**src/rtl/demux18_sched.sv**
```systemverilog
// Break-before-make sequencer for a 1-to-8 demux: queues {sel, data} requests in a FIFO and
// walks each one through SETUP / DRIVE / GAP so a line is only driven while its select is stable.
module demux18_sched #(
   parameter int unsigned DEPTH = 4,
   parameter int unsigned HOLD  = 3
) (
   input  logic                     clk,
   input  logic                     rst,
   input  logic                     in_valid,
   input  logic [2:0]               in_sel,
   input  logic                     in_data,
   output logic                     in_ready,
   output logic [3:0]               demux_i,
   output logic                     busy,
   output logic                     done,
   output logic [2:0]               done_sel,
   output logic [$clog2(DEPTH):0]   fifo_count
);

   localparam int unsigned AW = $clog2(DEPTH);
   localparam int unsigned CW = AW + 1;

   typedef enum logic [1:0] {StIdle, StSetup, StDrive, StGap} state_e;

   state_e          state_q, state_d;
   logic [7:0]      cnt_q, cnt_d;
   logic [2:0]      cur_sel_q, cur_sel_d;
   logic            cur_data_q, cur_data_d;
   logic [2:0]      done_sel_q, done_sel_d;
   logic [3:0]      mem_q [DEPTH];
   logic [3:0]      mem_d [DEPTH];
   logic [AW-1:0]   wr_ptr_q, wr_ptr_d;
   logic [AW-1:0]   rd_ptr_q, rd_ptr_d;
   logic [CW-1:0]   count_q, count_d;
   logic            push, pop, fifo_empty;

   assign fifo_empty = (count_q == '0);
   assign in_ready   = (count_q != CW'(DEPTH));
   assign push       = in_valid && in_ready;

   always_comb begin
      state_d    = state_q;
      cnt_d      = cnt_q;
      cur_sel_d  = cur_sel_q;
      cur_data_d = cur_data_q;
      done_sel_d = done_sel_q;
      pop        = 1'b0;

      unique case (state_q)
         StIdle: begin
            if (!fifo_empty) begin
               pop     = 1'b1;
               state_d = StSetup;
            end
         end
         StSetup: begin
            state_d = StDrive;
            cnt_d   = 8'(HOLD - 1);
         end
         StDrive: begin
            if (cnt_q == 8'd0) begin
               state_d    = StGap;
               done_sel_d = cur_sel_q;
            end else begin
               cnt_d = cnt_q - 8'd1;
            end
         end
         StGap: begin
            if (!fifo_empty) begin
               pop     = 1'b1;
               state_d = StSetup;
            end else begin
               state_d = StIdle;
            end
         end
         default: state_d = StIdle;
      endcase

      // The select only moves on the edge into SETUP, while the data bit is still low.
      if (pop) begin
         {cur_sel_d, cur_data_d} = mem_q[rd_ptr_q];
      end
   end

   always_comb begin
      mem_d    = mem_q;
      wr_ptr_d = wr_ptr_q;
      rd_ptr_d = rd_ptr_q;
      count_d  = count_q;
      if (push) begin
         mem_d[wr_ptr_q] = {in_sel, in_data};
         wr_ptr_d        = wr_ptr_q + 1'b1;
      end
      if (pop) begin
         rd_ptr_d = rd_ptr_q + 1'b1;
      end
      unique case ({push, pop})
         2'b10:   count_d = count_q + 1'b1;
         2'b01:   count_d = count_q - 1'b1;
         default: count_d = count_q;
      endcase
   end

   always_ff @(posedge clk) begin
      if (rst) begin
         state_q    <= StIdle;
         cnt_q      <= 8'd0;
         cur_sel_q  <= 3'd0;
         cur_data_q <= 1'b0;
         done_sel_q <= 3'd0;
         wr_ptr_q   <= '0;
         rd_ptr_q   <= '0;
         count_q    <= '0;
         for (int i = 0; i < int'(DEPTH); i++) begin
            mem_q[i] <= 4'd0;
         end
      end else begin
         state_q    <= state_d;
         cnt_q      <= cnt_d;
         cur_sel_q  <= cur_sel_d;
         cur_data_q <= cur_data_d;
         done_sel_q <= done_sel_d;
         wr_ptr_q   <= wr_ptr_d;
         rd_ptr_q   <= rd_ptr_d;
         count_q    <= count_d;
         mem_q      <= mem_d;
      end
   end

   assign demux_i    = {(state_q == StDrive) && cur_data_q, cur_sel_q};
   assign done       = (state_q == StGap);
   assign done_sel   = done_sel_q;
   assign busy       = (state_q != StIdle) || !fifo_empty;
   assign fifo_count = count_q;

endmodule

```
**config.mk**
```make
export PLATFORM = ihp-sg13g2
export DESIGN_NAME = demux18_sched
export DESIGN_NICKNAME = d
export VERILOG_FILES = /design/src/rtl/demux18_sched.sv
export SDC_FILE = /design/constraint.sdc
export NUM_CORES = 1
export LEC_CHECK = 0
export ABC_AREA = 1
export BUFFER_PORTS_ARGS = -buffer_cell sg13g2_buf_4
export CORE_AREA = 24 24 104 107
export CTS_BUF_LIST = sg13g2_buf_4
export DETAILED_ROUTE_END_ITERATION = 16
export DIE_AREA = 0 0 128 131
export GPL_TIMING_DRIVEN = 0
export PLACE_DENSITY = 0.81
export SYNTH_ARGS = -nofsm -noshare
export SYNTH_HDL_FRONTEND = slang
export SYNTH_SLANG_ARGS = --single-unit
```
**constraint.sdc**
```tcl
create_clock -name clk -period 1.3 [get_ports clk]
set_input_delay 0.26 -clock clk [delete_from_list [all_inputs] [get_ports clk]]
set_output_delay 0.26 -clock clk [all_outputs]
set_load 0.05 [all_outputs]
```
# Yosys cells after proc, flatten, opt, wreduce, memory -nomap -nowiden
# Index checks and enable logic that the tools add are counted.
[word_totals]
out_inout_bits = 13
in_bits = 7
word_cells = 61
regBits = 40
[op_classes]
muxes = 15
n_reduce_logical = 15
bitwise = 2
n_lt_le_gt_ge = 3
eq_ne = 9
addsub = 5
[ops]
columns = ["operator", "n"]
rows = [
  ["$bwmux 16", 1],
  ["$pmux 8 s2", 1],
  ["$mux 4", 3],
  ["$bmux 4 s2", 1],
  ["$demux 4 s2", 1],
  ["$logic_not 8->1", 1],
  ["$mux 8", 1],
  ["$pmux 2 s4", 1],
  ["$sub 8x1->8 const B", 1],
  ["$eq 2x2->1 const B", 3],
  ["$ge 3x3->1 const B", 2],
  ["$ne 2x2->1 const B", 3],
  ["$not 2->3", 2],
  ["$pmux 3 s2", 1],
  ["$reduce_and 2->1", 3],
  ["$reduce_bool 2->1", 3],
  ["$add 2x1->2 const B", 2],
  ["$eq 2x1->1 const B", 2],
  ["$mux 2", 2],
  ["$add 3x1->3 const B", 1],
  ["$logic_and 1x1->1", 3],
  ["$logic_not 3->1", 1],
  ["$lt 3x1->1 const B", 1],
  ["$mux 1", 3],
  ["other kinds (6)", 6],
]

# Longest topological paths before layout
[logic_depth]
word_depth = 6
mapped_depth = 9
mapped_depth_nobuf = 9

# Worst setup path before layout
# OpenSTA, ideal clock, no wires.
[synth_path]
kind = "register to register"
start = "register count_q[0], in the netlist fifo_count[0]"
end = "register mem_q[10] in the netlist's numbering"
t_required_ns = 1.177
t_arrival_ns = 1.248
setup_slack_ns = -0.072
n_path_buf = 0
setup_time_ns = 0.123
synth_period_minus_slack_ns = 1.372
path_stages_with_launch = 8
cell_sequence = "dfrbpq_1 > nor2_2 > nand2_1 > nand2_1 > nor2_1 > nand2_2 > o21ai_1 > a21oi_1"
[synth_via]
elab_chain_len = 2
[synth_rtl]
columns = ["item", "line", "rtl"]
rows = [
  ["start, declared", "34", "logic [CW-1:0] count_q, count_d;"],
  ["start signal, assigned", "125", "count_q <= count_d;"],
  ["$ne 3x3->1", "38", "assign in_ready = (count_q != CW'(DEPTH));"],
  ["net in_ready", "12", "output logic in_ready,"],
  ["$logic_and 1x1->1", "39", "assign push = in_valid && in_ready;"],
  ["end signal, assigned", "126", "mem_q <= mem_d;"],
  ["end, declared", "30", "logic [3:0] mem_q [DEPTH];"],
]
# The timed path passes the listed nets, and every way through them passes these cells.
# A chain may end at the register's enable or synchronous reset.

# Worst setup path after layout
[layout_path]
start = "register state_q[0]"
end = "register count_q[2], in the netlist fifo_count[2]"
[layout_via]
elab_chain_len = 5
word_cells_on_any_way = 8
cone_classes = "3 x eq/ne; 2 x mux; 3 x reduce/logical"
[layout_rtl]
columns = ["item", "line", "rtl"]
rows = [
  ["start, declared", "25", "state_e state_q, state_d;"],
  ["start signal, assigned", "106", "state_q <= StIdle;"],
  ["start signal, assigned", "118", "state_q <= state_d;"],
  ["$eq 2x2->1 / $logic_not 2->1 (equally long branches)", "49", "unique case (state_q)"],
  ["$reduce_or 2->1 (no line) *", "n/a", ""],
  ["$mux 1 *", "n/a", ""],
  ["$eq 2x1->1 / $eq 2x2->1 (equally long branches)", "97", "unique case ({push, pop})"],
  ["$pmux 3 s2 / $reduce_bool 2->1 (equally long branches)", "n/a", ""],
]
# Mark *: on every way between the ends. The rest lies on a longest branch, timed or not.

==> flow_metrics.tcl <==
set metrics [dict create \
    yosys.area.top_type "dfrbpq_1" \
    crit_buf_inv 3 \
    min_from "in_sel[2]" \
    cp-startpoint "state_q[0]" \
    power_density_nw_per_um2 893 \
    crit_slowest_cell "dfrbpq_2" \
    status "finished clean" \
    p_clk_share_pct 13.7 \
    fin_crit_ns 1.19 \
    taps 0 \
    avgSynthCellArea_um2 15.3 \
    reg2reg_slack_ns 0.11 \
    boundaryPins 20 \
    hold_viol_final 0 \
    dr.pass1.iters 4 \
    critical_path.endpoint_type "flop" \
    p_int_uw 2790 \
    drc 0 \
    ant_nets 0 \
    power.switching_uw 1260 \
    grt_start_max_net_pins 9 \
    clk_latency_ns 0.22 \
    portBuffers 18 \
    finClkSkew_ns 0.00473 \
    grt_pass1_vias 1705 \
    syn_area_um2 3660 \
    clockBufferDepth 2 \
    drv_fanout 0 \
    ys_seq_elements 40 \
    rows 21 \
    worst_slew_pin_slew_ns 0.282 \
    required_ns 1.40 \
    vias 1754 \
    crit_path_start_kind "flop" \
    grt_first_pass_wirelength_mm 10.4 \
    die_x_um 128 \
    timing.fmax_ghz 0.838 \
    timing.rr.start "state_q[0]" \
    maxSlewViolCount 0 \
    ir_worst_vdd_mv 3.90 \
    sequentialPowerShare_pct 52.4 \
    layout-drive-gt1-share_pct 14.7 \
    cts_tree "built" \
    hpwl_mm 4.95 \
    ys_top_cells_by_area "dfrbpq_1 (54%), a21oi_1 (9.4%), o21ai_1 (6.9%)" \
    start_util_pct 57.9 \
    max_stage_delay_ns 0.22 \
    synth.distinct_cells 24 \
    fin_crit_sh_pct 91.8 \
    nets 335 \
    syn2layout_area_growth_pct 23.8 \
    setup_tns_ns 0 \
    syn_inst 240 \
    hold_buffers 0 \
    report.final.setup_viol 0 \
    arrival_ns 1.29 \
    drtIter0Drc 92 \
    grtUsageTotal_pct 5.46 \
    diodes 0 \
    via_per_inst 5.27 \
    drt_wl_total_mm 6.39 \
    htreeDepth 3 \
    final_common_cell "inv_1" \
    cts.reportedPaths.clkPinSlew_ns 0.05 \
    comb_power_share_pct 33.9 \
    place_congestion 0.444 \
    netSwitchingFraction_pct 31.0 \
    fp.dieArea_um2 16800 \
    final_cell_mix "inv_1 (42), tiehi (40), a21oi_1 (38)" \
    hold_class "primary input to flop" \
    critPathTopFamily "simple AND/OR/NAND/NOR gates" \
    synth_top_area_share_pct 53.5 \
    die_h_um 131 \
    path_max_fanout 8 \
    cts_buffers 9 \
    core_area_um2 6330 \
    antenna_found_initial 0 \
    fillers 296 \
    post_drt_wl_per_cell_um 19.2 \
    path_class "flop to flop" \
    maxCapViolations 0 \
    final_core_util_pct 71.7 \
    grt_overflow_total 0 \
    cp_common_cell "nand2_1" \
    ys_warn_count 1 \
    root_buffer "buf_4" \
    yosysSeqAreaShare_pct 53.5 \
    path_cells "xnor2_1 > nand2_2 > inv_4 > buf_2 > nand2_1 > nand2_1 > inv_1 > o21ai_1 > a21oi_1" \
    cts_sinks 40 \
    maxSlewHeadroom_pct 88.8 \
    p_leak_uw 0.135 \
]
[area by class of cell]
cell class | instances | area (µm²) | area share (%)
Tie cell | 40 | 290 | 6.40
Multi-Input combinational cell | 154 | 1420 | 31.4
Buffer | 8 | 65.3 | 1.44
Sequential cell | 40 | 1970 | 43.4
Inverter | 37 | 209 | 4.60
Clock buffer | 9 | 131 | 2.88
Timing Repair Buffer | 38 | 410 | 9.04
Clock inverter | 7 | 38.1 | 0.840
[metal layers]
layer   up-vias  track usage, %  routed length, µm
Metal4        0           0.595                397
Metal1      965               -                  -
Metal2      733            15.3               3750
Metal5        -               0                  0
Metal3       56            6.86               2240
[synthesized netlist by cell type, drive strengths merged]
cell and instances:
nand2 30, o21ai 28, mux2 2, inv 37, dfrbpq 40, nand2b 1, nor2 22, nor2b 1
xnor2 3, tiehi 1, nor3 12, and2 1, a21oi 38, nand3 8, a22oi 5, nand4 2
xor2 1, buf 8
[worst paths after layout]
check | endpoint | depth (start not counted)
min reg2reg | cnt_q[7] | 2
max reg2reg | fifo_count[2] | 9
max | fifo_count[2] | 9
min | mem_q[7] | 3
[state kept, by name (all words and copies together), names as in the netlist]
register and count:
mem_q 16, cnt_q 8, cur_sel_q 3, done_sel 3, fifo_count 3, rd_ptr_q 2
state_q 2, wr_ptr_q 2, cur_data_q 1
[repair_timing]
action,CTS,global route
setup buffers,3,9
endpoints found under the hold margin,0,0
endpoints found under the setup margin,8,13
gates resized for setup,1,4
pin swaps,4,6
[power by group through the flow]
stage	clock network [µW]	registers (µW)	logic, µW
floorplan	0	2230	795
global placement	0	2130	1190
detailed placement	0	2140	1260
CTS	570	2120	1300
global route	625	2150	1520
finish	555	2120	1370
[metrics by stage]
stage                     instance area [µm²]  hold slack (ns)  total power, µW  setup WS (ns)  std cells
after CTS                                4460            0.222             3990       -0.00160        324
after floorplan                          3950            0.255             3030         0.0523        279
after global routing                     4530            0.209             4290        -0.0230        333
final                                    4530            0.229             4050          0.106        333
after global placement                   4210            0.271             3320          0.154        297
after detailed placement                 4270            0.273             3400         -0.104        305
[tightest hold or removal path, stage by stage]
cell	delay, ns
buf_4	0.06
inv_1	0.04
a21oi_1	0.05
[kinds of logic (layout without fill, tap and decap cells)]
group	after synthesis	count (layout)	synth area share, %
AOI/OAI and AO/OA	71	71	17.8
xor gates and xnor gates	4	4	1.59
buffers and inverters	45	99	7.48
DFF	40	40	53.5
muxes	2	2	0.991
other	1	40	0.198
and+or+nand+nor	77	77	18.4
Power figures use the tool's default switching activity.
